`config.mk`:
```
export PLATFORM = asap7
export DESIGN_NAME = rpm_pid_controller
export DESIGN_NICKNAME = d
export VERILOG_FILES = /design/src/rtl/pid_pkg.sv /design/src/rtl/sat_clamp.sv /design/src/rtl/rpm_pid_controller.sv
export SDC_FILE = /design/constraint.sdc
export NUM_CORES = 1
export LEC_CHECK = 0
export BUFFER_PORTS_ARGS = -buffer_cell BUFx4_ASAP7_75t_R
export CAP_MARGIN = 10
export CORE_MARGIN = 1
export CORE_UTILIZATION = 30
export CORNER = BC
export CTS_CLUSTER_SIZE = 14
export DETAILED_ROUTE_END_ITERATION = 6
export GPL_ROUTABILITY_DRIVEN = 1
export GPL_TIMING_DRIVEN = 1
export MAX_ROUTING_LAYER = M5
export PLACE_DENSITY = 0.51
export SLEW_MARGIN = 40
export SYNTH_ARGS = -nofsm -noshare
export SYNTH_HDL_FRONTEND = slang
export SYNTH_SLANG_ARGS = --single-unit
```
`constraint.sdc`:
```
# times in ps, capacitances in fF
create_clock -name clk_in -period 1069 [get_ports clk_in]
set_clock_uncertainty 20 [all_clocks]
set_input_delay 320.7 -clock clk_in [delete_from_list [all_inputs] [get_ports clk_in]]
set_output_delay 320.7 -clock clk_in [all_outputs]
set_load 5 [all_outputs]
```
`src/rtl/pid_pkg.sv`:
```
// Shared types and widths for the RPM PID controller datapath.
package pid_pkg;

    localparam int ACC_W = 40;
    localparam int INT_W = 32;
    localparam int ERR_W = 22;

    typedef logic signed [ERR_W-1:0] err_t;
    typedef logic signed [ACC_W-1:0] acc_t;
    typedef logic signed [INT_W-1:0] int_t;

    typedef enum logic [2:0] {
        IDLE,
        ERR,
        PTERM,
        ITERM,
        DTERM,
        SUM,
        OUT
    } pid_state_t;

endpackage

```
`src/rtl/sat_clamp.sv`:
```
// Signed saturator: clamps a signed value into [LO, HI] and
// truncates the result to OUT_W bits.
module sat_clamp #(
    parameter int IN_W = 40,
    parameter int OUT_W = 10,
    parameter logic signed [IN_W-1:0] LO = '0,
    parameter logic signed [IN_W-1:0] HI = '0
) (
    input  logic signed [IN_W-1:0]  value,
    output logic        [OUT_W-1:0] clamped
);

    logic signed [IN_W-1:0] c;

    always_comb begin
        c = value;
        if (value < LO) begin
            c = LO;
        end else if (value > HI) begin
            c = HI;
        end
        clamped = OUT_W'(c);
    end

endmodule

```
`src/rtl/rpm_pid_controller.sv`:
```
// Sequential PID speed controller, one shared multiplier, FSM driven.
// Define PID_DERIVATIVE_EN to include the derivative (DTERM) stage.
module rpm_pid_controller
    import pid_pkg::*;
#(
    parameter int         RPM_W     = 21,
    parameter int         DUTY_W    = 10,
    parameter logic [7:0] KP        = 8'd4,
    parameter logic [7:0] KI        = 8'd1,
    parameter logic [7:0] KD        = 8'd2,
    parameter int         SHIFT     = 4,
    parameter int         INT_LIMIT = 262143
) (
    input  logic              clk_in,
    input  logic              reset_in,
    input  logic              enable_in,
    input  logic              sample_en_in,
    input  logic [RPM_W-1:0]  target_rpm_in,
    input  logic [RPM_W-1:0]  actual_rpm_in,
    output logic [DUTY_W-1:0] duty_out,
    output logic              duty_valid_out,
    output logic              busy_out
);

    localparam int_t INT_HI   = int_t'(INT_LIMIT);
    localparam int_t INT_LO   = -INT_HI;
    localparam acc_t DUTY_MAX = acc_t'(2 ** DUTY_W - 1);

    pid_state_t state, state_d;

    logic [RPM_W-1:0] tgt_q;
    logic [RPM_W-1:0] act_q;
    err_t             e_q;
    int_t             integral;
    acc_t             acc;
`ifdef PID_DERIVATIVE_EN
    err_t             e_prev;
`endif

    int_t             int_sum;
    logic [INT_W-1:0] int_clamped;
    logic [DUTY_W-1:0] duty_sat;
    int_t             d_op;
    logic [7:0]       gain;
    int_t             mul_op;
    acc_t             product;

    assign int_sum = int_t'(e_q) + integral;

`ifdef PID_DERIVATIVE_EN
    assign d_op = int_t'(e_q) - int_t'(e_prev);
`else
    assign d_op = '0;
`endif

    sat_clamp #(
        .IN_W (INT_W),
        .OUT_W(INT_W),
        .LO   (INT_LO),
        .HI   (INT_HI)
    ) u_int_clamp (
        .value  (int_sum),
        .clamped(int_clamped)
    );

    sat_clamp #(
        .IN_W (ACC_W),
        .OUT_W(DUTY_W),
        .LO   ('0),
        .HI   (DUTY_MAX)
    ) u_duty_clamp (
        .value  (acc),
        .clamped(duty_sat)
    );

    // Operand select for the single gain multiplier
    always_comb begin
        gain   = '0;
        mul_op = '0;
        unique case (state)
            PTERM: begin
                gain   = KP;
                mul_op = int_t'(e_q);
            end
            ITERM: begin
                gain   = KI;
                mul_op = int_clamped;
            end
            DTERM: begin
                gain   = KD;
                mul_op = d_op;
            end
            default: ;
        endcase
    end

    assign product = acc_t'($signed({1'b0, gain})) * acc_t'(mul_op);

    always_comb begin
        state_d = state;
        unique case (state)
            IDLE:  if (sample_en_in) state_d = ERR;
            ERR:   state_d = PTERM;
            PTERM: state_d = ITERM;
`ifdef PID_DERIVATIVE_EN
            ITERM: state_d = DTERM;
            DTERM: state_d = SUM;
`else
            ITERM: state_d = SUM;
`endif
            SUM:   state_d = OUT;
            OUT:   state_d = IDLE;
            default: state_d = IDLE;
        endcase
    end

    always_ff @(posedge clk_in) begin
        if (!reset_in || !enable_in) begin
            state          <= IDLE;
            tgt_q          <= '0;
            act_q          <= '0;
            e_q            <= '0;
            integral       <= '0;
            acc            <= '0;
            duty_out       <= '0;
            duty_valid_out <= 1'b0;
`ifdef PID_DERIVATIVE_EN
            e_prev         <= '0;
`endif
        end else begin
            state          <= state_d;
            duty_valid_out <= 1'b0;
            unique case (state)
                IDLE: begin
                    if (sample_en_in) begin
                        tgt_q <= target_rpm_in;
                        act_q <= actual_rpm_in;
                    end
                end
                ERR: e_q <= err_t'({1'b0, tgt_q}) - err_t'({1'b0, act_q});
                PTERM: acc <= product;
                ITERM: begin
                    integral <= int_clamped;
                    acc      <= acc + product;
                end
`ifdef PID_DERIVATIVE_EN
                DTERM: begin
                    acc    <= acc + product;
                    e_prev <= e_q;
                end
`endif
                SUM: acc <= acc >>> SHIFT;
                OUT: begin
                    duty_out       <= duty_sat;
                    duty_valid_out <= 1'b1;
                end
                default: ;
            endcase
        end
    end

    assign busy_out = (state != IDLE);

endmodule

```
# Word level (Yosys, flattened, before mapping)
# Index checks and enable logic that the tools add are counted.
[op_classes] addsub=3 n_mul=1 n_lt_le_gt_ge=4 n_eq_ne=7 muxes=10 bitwise=1 reduce_logical=9
[op_table] operator="$pmux 40 s3" n=1
[op_table] operator="$mux 32" n=2
[op_table] operator="$pmux 32 s2" n=1
[op_table] operator="$add 40x36->40" n=1
[op_table] operator="$gt 40x11->1 const B" n=1
[op_table] operator="$lt 40x1->1 const B" n=1
[op_table] operator="$mul 4x32->36" n=1
[op_table] operator="$add 22x32->32" n=1
[op_table] operator="$gt 32x19->1 const B" n=1
[op_table] operator="$lt 32x19->1 const B" n=1
[op_table] operator="$sub 21x21->22" n=1
[op_table] operator="$mux 10" n=2
[op_table] operator="$pmux 3 s5" n=1
[op_table] operator="$eq 3x3->1 const B" n=3
[op_table] operator="$pmux 3 s3" n=1
[op_table] operator="$eq 3x2->1 const B" n=2
[op_table] operator="$reduce_bool 3->1" n=2
[op_table] operator="$reduce_and 2->1" n=2
[op_table] operator="$eq 3x1->1 const B" n=1
[op_table] operator="$logic_not 3->1" n=1
[op_table] operator="$mux 3" n=1
[op_table] operator="$logic_not 1->1" n=2
[op_table] operator="$ne 2x2->1 const B" n=1
[op_table] operator="$reduce_bool 2->1" n=1
[op_table] operator="other kinds (3)" n=3
[totals] register_bits=150 inputBits=46 out_inout_bits=12

# Logic depth before layout (Yosys ltp)
# Gate-level depths: netlist of run 1.
[depth] ltp_word=8 ltp_mapped=29 ltp_nobuf=29

# Hierarchy
# From an unflattened synthesis of run 1, not the netlist that was laid out.
[unflattened] hier_cells=1644 hier_area_um2=200.533
[by_module_without_submodules] module="rpm_pid_controller" instances=1 cells_per_inst=1556 area_each_um2=190.502 seq_area_each_um2=43.740
[by_module_without_submodules] module="sat_clamp (u_int_clamp)" instances=1 cells_per_inst=56 area_each_um2=5.438 seq_area_each_um2=0.000
[by_module_without_submodules] module="sat_clamp (u_duty_clamp)" instances=1 cells_per_inst=32 area_each_um2=4.593 seq_area_each_um2=0.000

# Worst setup path before layout of run 1
# OpenSTA, ideal clock, no wires.
[synth_timing] kind="reg-to-reg" from="register e_q[0]" to="register acc[25]" setup_ps=15.2 arrival_time_ps=589.5 required_time_ps=1033.8 slack_ps=444.3 path_stages_with_launch=27 path_buffers=1 synth_period_minus_slack_ps=624.7 cell_sequence="DFFHQNx1 -> BUFx3 -> OR2x2 -> FAx1 -> INVx1 -> MAJx2 -> OA21x2 -> XNOR2x2 -> OR5x1 -> OR2x2 -> OR5x1 -> OR5x1 -> AO31x2 -> OA211x2 -> MAJx2 -> FAx1 -> INVx1 -> OR4x1 -> AO31x2 -> AO22x1 -> AO32x1 -> AOI221x1 -> OA31x2 -> OAI21x1 -> XNOR2x2 -> AO21x1 -> OA211x2"
[synth_via] elab_chain_cells=8 elab_cells_between_ends=9 cone_classes="add/sub (2); mul (1); order compare (2); mux (4)"
[synth_rtl] item="start, declared" line="rpm_pid_controller.sv:33" source="err_t e_q;"
[synth_rtl] item="start signal, assigned" line="rpm_pid_controller.sv:140" source="ERR: e_q <= err_t'({1'b0, tgt_q}) - err_t'({1'b0, act_q});"
[synth_rtl] item="$add 22x32->32" line="rpm_pid_controller.sv:48" source="assign int_sum = int_t'(e_q) + integral;"
[synth_rtl] item="$gt 32x19->1" line="sat_clamp.sv:19" source="end else if (value > HI) begin"
[synth_rtl] item="$mux 32" line="sat_clamp.sv:19"
[synth_rtl] item="$mux 32" line="sat_clamp.sv:17" source="if (value < LO) begin"
[synth_rtl] item="$pmux 32 s2 (*)" line="rpm_pid_controller.sv:80" source="unique case (state)"
[synth_rtl] item="$mul 4x32->36 (*)" line="rpm_pid_controller.sv:97" source="assign product = acc_t'($signed({1'b0, gain})) * acc_t'(mul_op);"
[synth_rtl] item="$add 40x36->40" line="rpm_pid_controller.sv:144" source="acc <= acc + product;"
[synth_rtl] item="$pmux 40 s3 (*)" line="rpm_pid_controller.sv:133" source="unique case (state)"
[synth_rtl] item="end signal, assigned" line="rpm_pid_controller.sv:141" source="PTERM: acc <= product;"
[synth_rtl] item="end signal, assigned" line="rpm_pid_controller.sv:144"
[synth_rtl] item="end signal, assigned" line="rpm_pid_controller.sv:152" source="SUM: acc <= acc >>> SHIFT;"
[synth_rtl] item="end, declared" line="rpm_pid_controller.sv:35" source="acc_t acc;"
# Mark *: on every way between the ends. The rest lies on a longest branch, timed or not.
# A chain may end at the register's enable or synchronous reset.

# Final worst setup path of run 1
[layout_timing] from="register integral[30]" to="register acc[37]"
[layout_via] elab_chain_cells=8 elab_cells_between_ends=9 cone_classes="add/sub (2); mul (1); order compare (2); mux (4)"
[layout_rtl] item="start, declared" line="rpm_pid_controller.sv:34" source="int_t integral;"
[layout_rtl] item="start signal, assigned" line="rpm_pid_controller.sv:143" source="integral <= int_clamped;"
[layout_rtl] item="$add 22x32->32 (*)" line="rpm_pid_controller.sv:48"
[layout_rtl] item="$gt 32x19->1" line="sat_clamp.sv:19"
[layout_rtl] item="$mux 32" line="sat_clamp.sv:19"
[layout_rtl] item="$mux 32 (*)" line="sat_clamp.sv:17"
[layout_rtl] item="$pmux 32 s2 (*)" line="rpm_pid_controller.sv:80"
[layout_rtl] item="$mul 4x32->36 (*)" line="rpm_pid_controller.sv:97"
[layout_rtl] item="$add 40x36->40" line="rpm_pid_controller.sv:144"
[layout_rtl] item="$pmux 40 s3 (*)" line="rpm_pid_controller.sv:133"
# Marked as above.

==> reports/results.tsv, run 1 <==
metric	value	unit
Cell Area, Synth	178	um^2
Mapped Avg Cell Area	0.124	um^2
final wirelength	4420	um
I/O Buffers	57	
# diodes	0	
H-tree depth	4	
Ports	58	
power per cell area	3090	mW/mm^2
syn nets	1489	
hold path startpoint	acc[12]	
crit share post-route	68.8	%
Fillers	2718	
VDD IR max	1640	uV
fin nets	1462	
row cnt	89	
drt pass-1 iters	4	
Final Core Density	32.6	%
Synth Flop Type	DFFHQNx1	
Max Freq	1.36	GHz
initial DRC count	392	
CTS tree	built	
Slew Viols, Final	0	
crit path from	integral[30]	
Area Growth Syn to Fin	6.74	%
TritonCTS Buffers	17	
Synth async-reset ratio	0	%
first-pass GRT wire length	6680	um
clk slew on worst S/H paths	11	ps
hold_buf cts	0	
via count	13300	
Vias/cell	8.30	
Worst Path Required	1093	ps
P_leak	0.135	uW
sequential share of the synthesized area	22.4	%
post-route setup TNS	0	ps
setup violators final	0	
Worst Setup Start Kind	flop	
die span in y	26.4	um
total gr overflow	0	
routed len/inst	2.77	um
Core Region	584	um^2
Min Clock Period, post-route	736	ps
synth unique cells	46	
Critical Path AT	760	ps
top sig layer	M5	
Clock Latency Late Sink	70	ps
critical path peak fanout	21	
WL M2	1980	um
worst slew pin tran	162	ps
RePlAce Congestion	0.628	
share of cells above drive strength 1	44.1	%
vias in the first global route	11700	
die footprint	696	um^2
deepest clock path buffer count	2	
routed length on M4	254	um
post-DP HPWL	3240	um
Antenna Nets Post-Route	0	
routed wl M3	2140	um
R2R Setup Slk	333	ps
Worst Setup End Kind	flop	
worst min-delay path class	reg2reg	
overall routing resource usage	9.86	%
Crit Path Category	reg2reg	
post-CTS sizing	0	
Syn. warnings	1	
post-route DRC violation count	0	
Setup Buffers After CTS	0	
Max Cap Viol	0	
final hold viol count	0	
largest net degree at the start of global routing	62	
Root Driver	BUFx8	
RR Startpoint	integral[30]	
Die X-Extent	26.4	um
RSZ-0062 raised after global routing	no	
initial core utilization	30.5	%
post-synthesis cell count	1433	
Synth Register Bits	137	
Slew headroom	49.3	%
CTS sink count	137	
status	complete, no violations	
placed cells by master (no fill, tap or decap), types with 4 or more instances in the layout:
| master | count |
|---|---|
| INVx1 | 113 |
| BUFx16f | 16 |
| AND5x1 | 12 |
| AO221x1 | 18 |
| OAI21x1 | 34 |
| XNOR2x2 | 96 |
| OR4x1 | 11 |
| AO211x2 | 6 |
| OA21x2 | 80 |
| AND3x1 | 38 |
| XOR2x2 | 41 |
| AND4x1 | 21 |
| AOI211x1 | 15 |
| BUFx3 | 7 |
| OA31x2 | 14 |
| DFFHQNx1 | 137 |
| AO32x1 | 12 |
| OA33x2 | 10 |
| AND2x2 | 69 |
| BUFx4 | 57 |
| NAND3x1 | 5 |
| OAI22x1 | 19 |
| NAND2x1 | 100 |
| FAx1 | 10 |
| AOI22x1 | 7 |
| NOR2x1 | 52 |
| MAJx2 | 39 |
| AO22x1 | 16 |
| OR3x1 | 31 |
| OA22x2 | 7 |
| AO31x2 | 4 |
| AOI21x1 | 27 |
| OA211x2 | 113 |
| OR5x1 | 12 |
| OR2x2 | 42 |
| AO21x1 | 94 |
flip-flops by register name (all words and copies together), names as in the netlist:
name,cells
acc,40
act_q,21
duty_out,10
duty_valid_out,1
e_q,22
integral,19
state,3
tgt_q,21
final timing paths:
| path | endpoint | cells after the start |
|---|---|---|
| max | acc[37] | 22 |
| max reg2reg | acc[37] | 22 |
| min | acc[12] | 1 |
| min reg2reg | acc[12] | 1 |
metrics by stage:
step	hold WS, ps	power (uW)	setup slack [ps]	area (um^2)	cells
floorplan	24.9	290	444	178	1433
global placement	28.3	303	367	182	1565
detailed placement	28.2	303	357	182	1565
CTS	28.7	592	348	190	1597
global route	30.2	603	311	190	1597
finish	28.8	588	333	190	1597
synth_stat cells, drive strengths merged (6+ instances only):
library cell / instances / area (um^2)
DFFHQN: 137 / 39.9
INV: 113 / 4.94
OA211: 113 / 13.2
BUF: 110 / 8.25
NAND2: 101 / 8.89
XNOR2: 99 / 15.9
AO21: 94 / 8.22
OA21: 80 / 8.16
AND2: 69 / 6.04
NOR2: 52 / 4.55
XOR2: 43 / 6.93
OR2: 42 / 3.67
AND3: 39 / 3.43
MAJ: 39 / 5.12
OAI21: 34 / 3.97
OR3: 32 / 2.80
AOI21: 27 / 3.15
AND4: 21 / 2.14
OAI22: 19 / 2.77
AO221: 18 / 2.62
AO22: 16 / 2.10
AOI211: 15 / 2.62
OA31: 14 / 3.06
AND5: 12 / 1.40
AO32: 12 / 1.40
OR4: 12 / 1.24
OR5: 12 / 1.40
FA: 10 / 2.04
OA33: 10 / 1.46
AOI22: 7 / 1.02
OA22: 7 / 1.02
AO211: 6 / 1.40
metal layers:
| metal | up-vias | track usage, % |
|---|---|---|
| M7 | - | - |
| M4 | 43 | 1.65 |
| M3 | 545 | 14.9 |
| M6 | 0 | - |
| M1 | 5055 | - |
| M5 | 0 | 1.15 |
| M2 | 7607 | 19.0 |
power by group:
part	switching, uW	internal, uW	leakage, uW
clock network	109	182	0.00740
registers	6.74	199	0.0225
logic	39.5	50.9	0.105
worst max-delay path, cell delays in order (launching register included):
cell and delay, ps:
DFFHQNx1 91, INVx1 54, OR3x1 37, AO21x1 24
OR3x1 24, AOI21x1 17, OA31x2 29, OR2x2 30
AO31x2 42, NAND2x2 31, OAI22x1 24, FAx1 33
NAND2x1 13, OA31x2 23, AO31x2 17, AO22x1 23
AO32x1 32, AOI221x1 24, OA31x2 29, OR4x1 25
OA211x2 28, XNOR2x1 17, OAI22x1 11
layout make-up:
cell class,instances,area [um^2],area share (%)
flip-flops and latches,137,39.9,21.0
multi-input cells,1073,125,65.8
inverters,113,4.94,2.60
well taps,178,5.19,2.73
clock inverters,10,2.19,1.15
repair buffers,64,6.43,3.38
clock buffers,22,6.44,3.39
cells by family after synthesis:
family,share of synthesized area [%]
compound gates,32.9
xor+xnor,12.8
fa+ha+maj,4.01
buf+inv,7.40
flops,22.4
simple gates,20.5
No activity file was read; power rests on OpenSTA's default activity.
==> inputs of run 2 (changes only) <==
--- a/config.mk
+++ b/config.mk
@@ -15,7 +15,7 @@
 export GPL_ROUTABILITY_DRIVEN = 1
 export GPL_TIMING_DRIVEN = 1
 export MAX_ROUTING_LAYER = M5
-export PLACE_DENSITY = 0.51
+export PLACE_DENSITY = 0.53
 export SLEW_MARGIN = 40
 export SYNTH_ARGS = -nofsm -noshare
 export SYNTH_HDL_FRONTEND = slang
==> constraint.sdc (replaced) <==
# times in ps, capacitances in fF
create_clock -name clk_in -period 640 [get_ports clk_in]
set_clock_uncertainty 20 [all_clocks]
set_input_delay 192 -clock clk_in [delete_from_list [all_inputs] [get_ports clk_in]]
set_output_delay 192 -clock clk_in [all_outputs]
set_load 5 [all_outputs]
==> reports/results.tsv, run 2 (synthesized netlist as in run 1, its figures left out) <==
metric	value	unit	change
# diodes	0		unchanged
routed length on M4	309	um	+22%
Slew Viols, Final	0		unchanged
critical path peak fanout	7		-67%
WL M2	1900	um	-3.7%
initial DRC count	238		-39%
commonest non-fill, non-tap cells in the layout	DFFHQNx1 (137), INVx1 (113), OA211x2 (113)		
biggest regs	acc x40, e_q x22		
Vias/cell	8.21		-1.1%
Most Used Layer, Global Route	M2		
status	complete, no violations		
worst min-delay path class	reg2reg		
final std cells w/o fill	1653		+3.5%
setup violators final	0		unchanged
die span in y	26.4	um	unchanged
routed len/inst	2.68	um	-3.0%
worst slew pin tran	129	ps	-33.0 ps
Worst Path Required	663	ps	-429 ps
via count	13600		+2.4%
max reg flops	40		unchanged
total gr overflow	0		unchanged
deepest clock path buffer count	2		unchanged
CTS tree	built		
RSZ-0062 raised after global routing	yes		
VDD IR max	2470	uV	+51%
commonest non-fill, non-tap cell in the layout	DFFHQNx1		
Root Driver	BUFx8		
final hold viol count	0		unchanged
Max Cap Viol	0		unchanged
hold_buf cts	0		unchanged
crit share post-route	99.7	%	+31 points
row cnt	89		unchanged
vias in the first global route	12000		+2.5%
M2 Usage GRT	18.8	%	-0.19 points
Antenna Nets Post-Route	0		unchanged
worst setup margin	1.78	ps	-331 ps
final wirelength	4440	um	+0.43%
dpl cells	1607		+2.7%
share of cells above drive strength 1	46.6	%	+2.5 points
Worst Setup End Kind	flop		
Die X-Extent	26.4	um	unchanged
first-pass GRT wire length	6710	um	+0.55%
Area Growth Syn to Fin	9.78	%	
H-tree depth	4		unchanged
fin nets	1519		+3.9%
pre-CTS setup slack	3.99	ps	-353 ps
drt pass-1 iters	4		unchanged
Max Freq	1.57	GHz	+15%
Fillers	2711		-0.26%
most flop-heavy register	acc		
Global Route M3 Usage	15.0	%	+0.080 points
Final Core Density	33.5	%	+0.93 points
overall routing resource usage	9.89	%	+0.026 points
Ports	58		unchanged
Min Clock Period, post-route	638	ps	-97.7 ps
RePlAce Congestion	0.634		+0.84%
largest net degree at the start of global routing	55		-11%
routed wl M3	2150	um	+0.61%
initial core utilization	30.5	%	unchanged
M4 Usage GRT	1.61	%	-0.039 points
Crit Path Category	reg2reg		
P_leak	0.143	uW	+5.8%
power per cell area	5030	mW/mm^2	+63%
Core Region	584	um^2	unchanged
Fin Hold WS	29.0	ps	+0.242 ps
Clock Latency Late Sink	72	ps	about the same
TritonCTS Buffers	17		unchanged
die footprint	696	um^2	unchanged
CTS sink count	137		unchanged
Slew headroom	59.6	%	+10 points
Critical Path AT	662	ps	-98 ps
Worst Setup Start Kind	flop		
I/O Buffers	57		unchanged
post-DP HPWL	3290	um	+1.6%
post-route DRC violation count	0		unchanged
clk slew on worst S/H paths	12	ps	about the same
-- run 2: changes by cell type in the layout (fill, tap and decap cells not counted), moves of 2 or more --
cell	before	now
AO22x2	0	2
AO22x1	16	14
BUFx3	7	61
BUFx2	2	0
INVx5	1	4
-- run 2: path summary, 6_finish.rpt --
kind,start,end,slack (ps),cells after the start
max reg2reg,integral[0],acc[33],2,25
max,integral[0],acc[33],2,25
min reg2reg,acc[12],acc[12],29,1
min,acc[12],acc[12],29,1
-- run 2: critical path, cell delays in order, from the launching register on --
cell and delay [ps]:
DFFHQNx1 39, OR2x2 22, FAx1 22, INVx1 11
MAJx2 22, OA21x2 18, OR4x2 39, OAI21x1 22
AO21x1 21, XOR2x2 23, OR5x1 38, AO31x2 17
OA211x2 31, MAJx2 25, FAx1 26, INVx1 10
OR4x1 29, AO31x2 17, AO22x2 20, AO32x2 31
AOI221x1 19, OA31x2 29, OAI21x1 11, AO22x2 20
XNOR2x2 19, OAI22x1 10
-- run 2: final cells by class --
cell class | count | area (um^2) | share of cell area [%]
Multi-Input combinational cell | 1073 | 125 | 64.1
Sequential cell | 137 | 39.9 | 20.4
Timing Repair Buffer | 121 | 11.9 | 6.07
Clock buffer | 20 | 6.30 | 3.22
Tap cell | 178 | 5.19 | 2.65
Inverter | 113 | 4.94 | 2.52
Clock inverter | 11 | 2.03 | 1.04
-- run 2: per-stage QoR --
step                      cell area [um^2]  TNS [ps]  total power (uW)
after CTS                              194    -0.914               986
after floorplan                        178         0               484
after detailed placement               185         0               509
after global placement                 185         0               509
after global routing                   196     -36.3              1010
final                                  196         0               985
-- run 2: layer usage --
layer  share of wire, %  vias to the layer above
M4                  7.0                       55
M6                    0                        0
M7                    0                        -
M5                  1.5                        0
M2                   43                     7697
M1                    -                     5167
M3                   49                      650
-- run 2: power breakdown --
part / internal, uW / total [uW] / switching [uW] / leakage, uW
clock network: 301 / 483 / 182 / 0.00734
registers: 333 / 342 / 9.34 / 0.0225
logic: 89.6 / 159 / 69.6 / 0.113
total: 723 / 985 / 261 / 0.143
-- run 2: what timing repair did --
action,CTS,global route
resized for setup,0,6
setup buffers,1,13
endpoints found under the setup margin,1,10
pin swaps,3,29
==> inputs of run 3 (changes only) <==
--- a/config.mk
+++ b/config.mk
@@ -5,6 +5,7 @@
 export SDC_FILE = /design/constraint.sdc
 export NUM_CORES = 1
 export LEC_CHECK = 0
+export ABC_AREA = 1
 export BUFFER_PORTS_ARGS = -buffer_cell BUFx4_ASAP7_75t_R
 export CAP_MARGIN = 10
 export CORE_MARGIN = 1
@@ -15,7 +16,7 @@
 export GPL_ROUTABILITY_DRIVEN = 1
 export GPL_TIMING_DRIVEN = 1
 export MAX_ROUTING_LAYER = M5
-export PLACE_DENSITY = 0.53
+export PLACE_DENSITY = 0.52
 export SLEW_MARGIN = 40
 export SYNTH_ARGS = -nofsm -noshare
 export SYNTH_HDL_FRONTEND = slang
==> reports/results.tsv, run 3 <==
metric	value	unit	change
status	complete, no violations		
P_leak	0.137	uW	-4.4%
Area Growth Syn to Fin	8.53	%	
R2R Setup Slk	72	ps	+70 ps
first-pass GRT wire length	6550	um	-2.5%
WL M2	1850	um	-2.8%
post-CTS sizing	0		unchanged
Synth Register Bits	137		unchanged
post-route DRC violation count	0		unchanged
max reg flops	40		unchanged
clk slew on worst S/H paths	11	ps	about the same
post-DP HPWL	3330	um	+1.4%
Worst Setup End Kind	flop		
via count	13000		-4.6%
power per cell area	4770	mW/mm^2	-5.1%
commonest non-fill, non-tap cell in the layout	INVx1		
I/O Buffers	57		unchanged
share of cells above drive strength 1	29.7	%	-17 points
routed wl M3	2020	um	-6.4%
# diodes	0		unchanged
worst min-delay path class	reg2reg		
Post-synth top cells	INVx1 (235), NAND2x1 (174), NOR2x1 (171)		
final wirelength	4180	um	-5.9%
vias in the first global route	12200		+1.1%
final hold viol count	0		unchanged
deepest clock path buffer count	2		unchanged
critical path peak fanout	31		+24
RR Startpoint	integral[0]		
Slew headroom	54.2	%	-5.4 points
sequential share of the synthesized area	21.6	%	-0.80 points
Simple-Gate Fraction of Synth Area	26.3	%	+5.8 points
Ports	58		unchanged
Critical Path AT	597	ps	-65 ps
area leader, netlist	DFFHQNx1		
H-tree depth	4		unchanged
Compound-Gate Fraction of Synth Area	32.5	%	-0.44 points
Root Driver	BUFx8		
setup violators final	0		unchanged
Adder-Cell Fraction of Synth Area	1.46	%	-2.6 points
Synth Flop Type	DFFHQNx1		
RSZ-0062 raised after global routing	no		
Crit Path Category	reg2reg		
biggest regs	acc x40, e_q x22		
R2R depth	28		+12%
worst slew pin tran	146	ps	+17.2 ps
ranking of synthesized cells by area	DFFHQNx1 (22%), AOI21x1 (8.3%), NAND2x1 (8.2%)		
CTS tree	built		
row cnt	91		+2.2%
Die X-Extent	26.8	um	+1.7%
Slew Viols, Final	0		unchanged
initial core utilization	30.4	%	-0.18 points
hold path startpoint	acc[4]		
crit path from	integral[0]		
Antenna Nets Post-Route	0		unchanged
commonest non-fill, non-tap cells in the layout	INVx1 (234), NAND2x1 (173), NOR2x1 (171)		
fraction of synthesized cell area taken by the top area cell type	21.6	%	-0.80 points
Slowest-stage cell, CP	DFFHQNx1		
Pwr Total	958	uW	-2.8%
Clock Latency Late Sink	75	ps	+3 ps
Worst Path Required	669	ps	+5 ps
RePlAce Congestion	0.636		+0.46%
most flop-heavy register	acc		
Mapped Avg Cell Area	0.113	um^2	-8.8%
Max Freq	1.76	GHz	+12%
largest net degree at the start of global routing	86		+56%
post-synthesis cell count	1629		+14%
CTS sink count	137		unchanged
Core Region	609	um^2	+4.3%
hold_buf cts	0		unchanged
cell mode on critical path	OAI21x1		
routed length on M4	242	um	-22%
reg2reg end	acc[23]		
drt pass-1 iters	4		unchanged
VDD IR max	3000	uV	+21%
post-route setup TNS	0	ps	unchanged
TritonCTS Buffers	17		unchanged
count leader, synth	INVx1		
overall routing resource usage	9.38	%	-0.51 points
Fillers	2911		+7.4%
Min Clock Period, post-route	568	ps	-70.2 ps
Vias/cell	7.00		-15%
total gr overflow	0		unchanged
Synth async-reset ratio	0	%	unchanged
Setup Buffers After CTS	0		-1
initial DRC count	162		-32%
routed len/inst	2.26	um	-16%
Max Cap Viol	0		unchanged
die span in y	26.8	um	+1.7%
Hold Crit Depth	2		+1
syn nets	1685		+13%
main combinational cell family by area after synthesis	compound AO/OA/AOI/OAI gates		
synth unique cells	36		-22%
critical path's largest stage delay	46	ps	+7 ps
Cell Area, Synth	185	um^2	+3.7%
hold endpoint	duty_out[4]		
xor/xnor cell area share of the yosys netlist	9.73	%	-3.1 points
top sig layer	M5		
die footprint	720	um^2	+3.4%
Syn. warnings	1		unchanged
Worst Setup Start Kind	flop		
crit share post-route	88.8	%	-11 points
fin nets	1712		+13%
## run 3: area by class of cell
type	instances	area (um^2)	share of cell area, %
Clock buffer	21	6.17	3.07
Clock inverter	11	2.04	1.02
Inverter	241	10.6	5.30
Multi-Input combinational cell	1190	129	64.5
Sequential cell	137	39.9	19.9
Tap cell	182	5.31	2.64
Timing Repair Buffer	69	7.22	3.60
## run 3: worst max-delay path, delay by kind of cell (launching register included)
kind / cells / cell delay [ps]
buf+inv: 5 / 99
flops: 1 / 46
compound gates: 12 / 197
fa+ha+maj: 2 / 41
simple gates: 8 / 110
xor+xnor: 1 / 27
## run 3: per-stage QoR
step	std cells	util [%]	cell area (um^2)	hold slack, ps	setup WS [ps]
2_1_floorplan	1629	-	185	26.1	128
3_3_place_gp	1815	31.5	192	27.9	84.8
3_5_place_dp	1819	31.6	192	27.8	79.1
4_1_cts	1851	33.0	201	26.1	70.3
5_1_grt	1851	33.0	201	27.6	45.2
6_report	1851	33.0	201	24.9	71.9
## run 3: report_power, final
group	switching (uW)	internal [uW]	leakage, uW
Sequential	9.61	334	0.0225
Clock	180	295	0.00717
Combinational	68.6	70.4	0.107
## run 3: how the worst max path moves through the flow
stage	end	slack, ps
CTS	acc[39]	70
global route	acc[23]	45
floorplan	acc[23]	128
detailed placement	acc[23]	79
finish	acc[23]	72
global placement	acc[23]	85
## run 3: logic make-up (layout without fill, tap and decap cells)
| family | count (synthesis) | in the layout |
|---|---|---|
| XOR/XNOR | 112 | 112 |
| adder cells (fa/ha/maj) | 15 | 15 |
| AND/OR/NAND/NOR | 521 | 521 |
| buffers and inverters | 302 | 342 |
| AO/OA/AOI/OAI | 542 | 542 |
| flip-flops | 137 | 137 |
## run 3: per-layer routing
metal | vias to the layer above | global-route usage, %
M7 | - | -
M6 | 0 | -
M5 | 0 | 1.58
M4 | 46 | 1.94
M3 | 428 | 14.1
M2 | 7127 | 17.5
M1 | 5350 | -
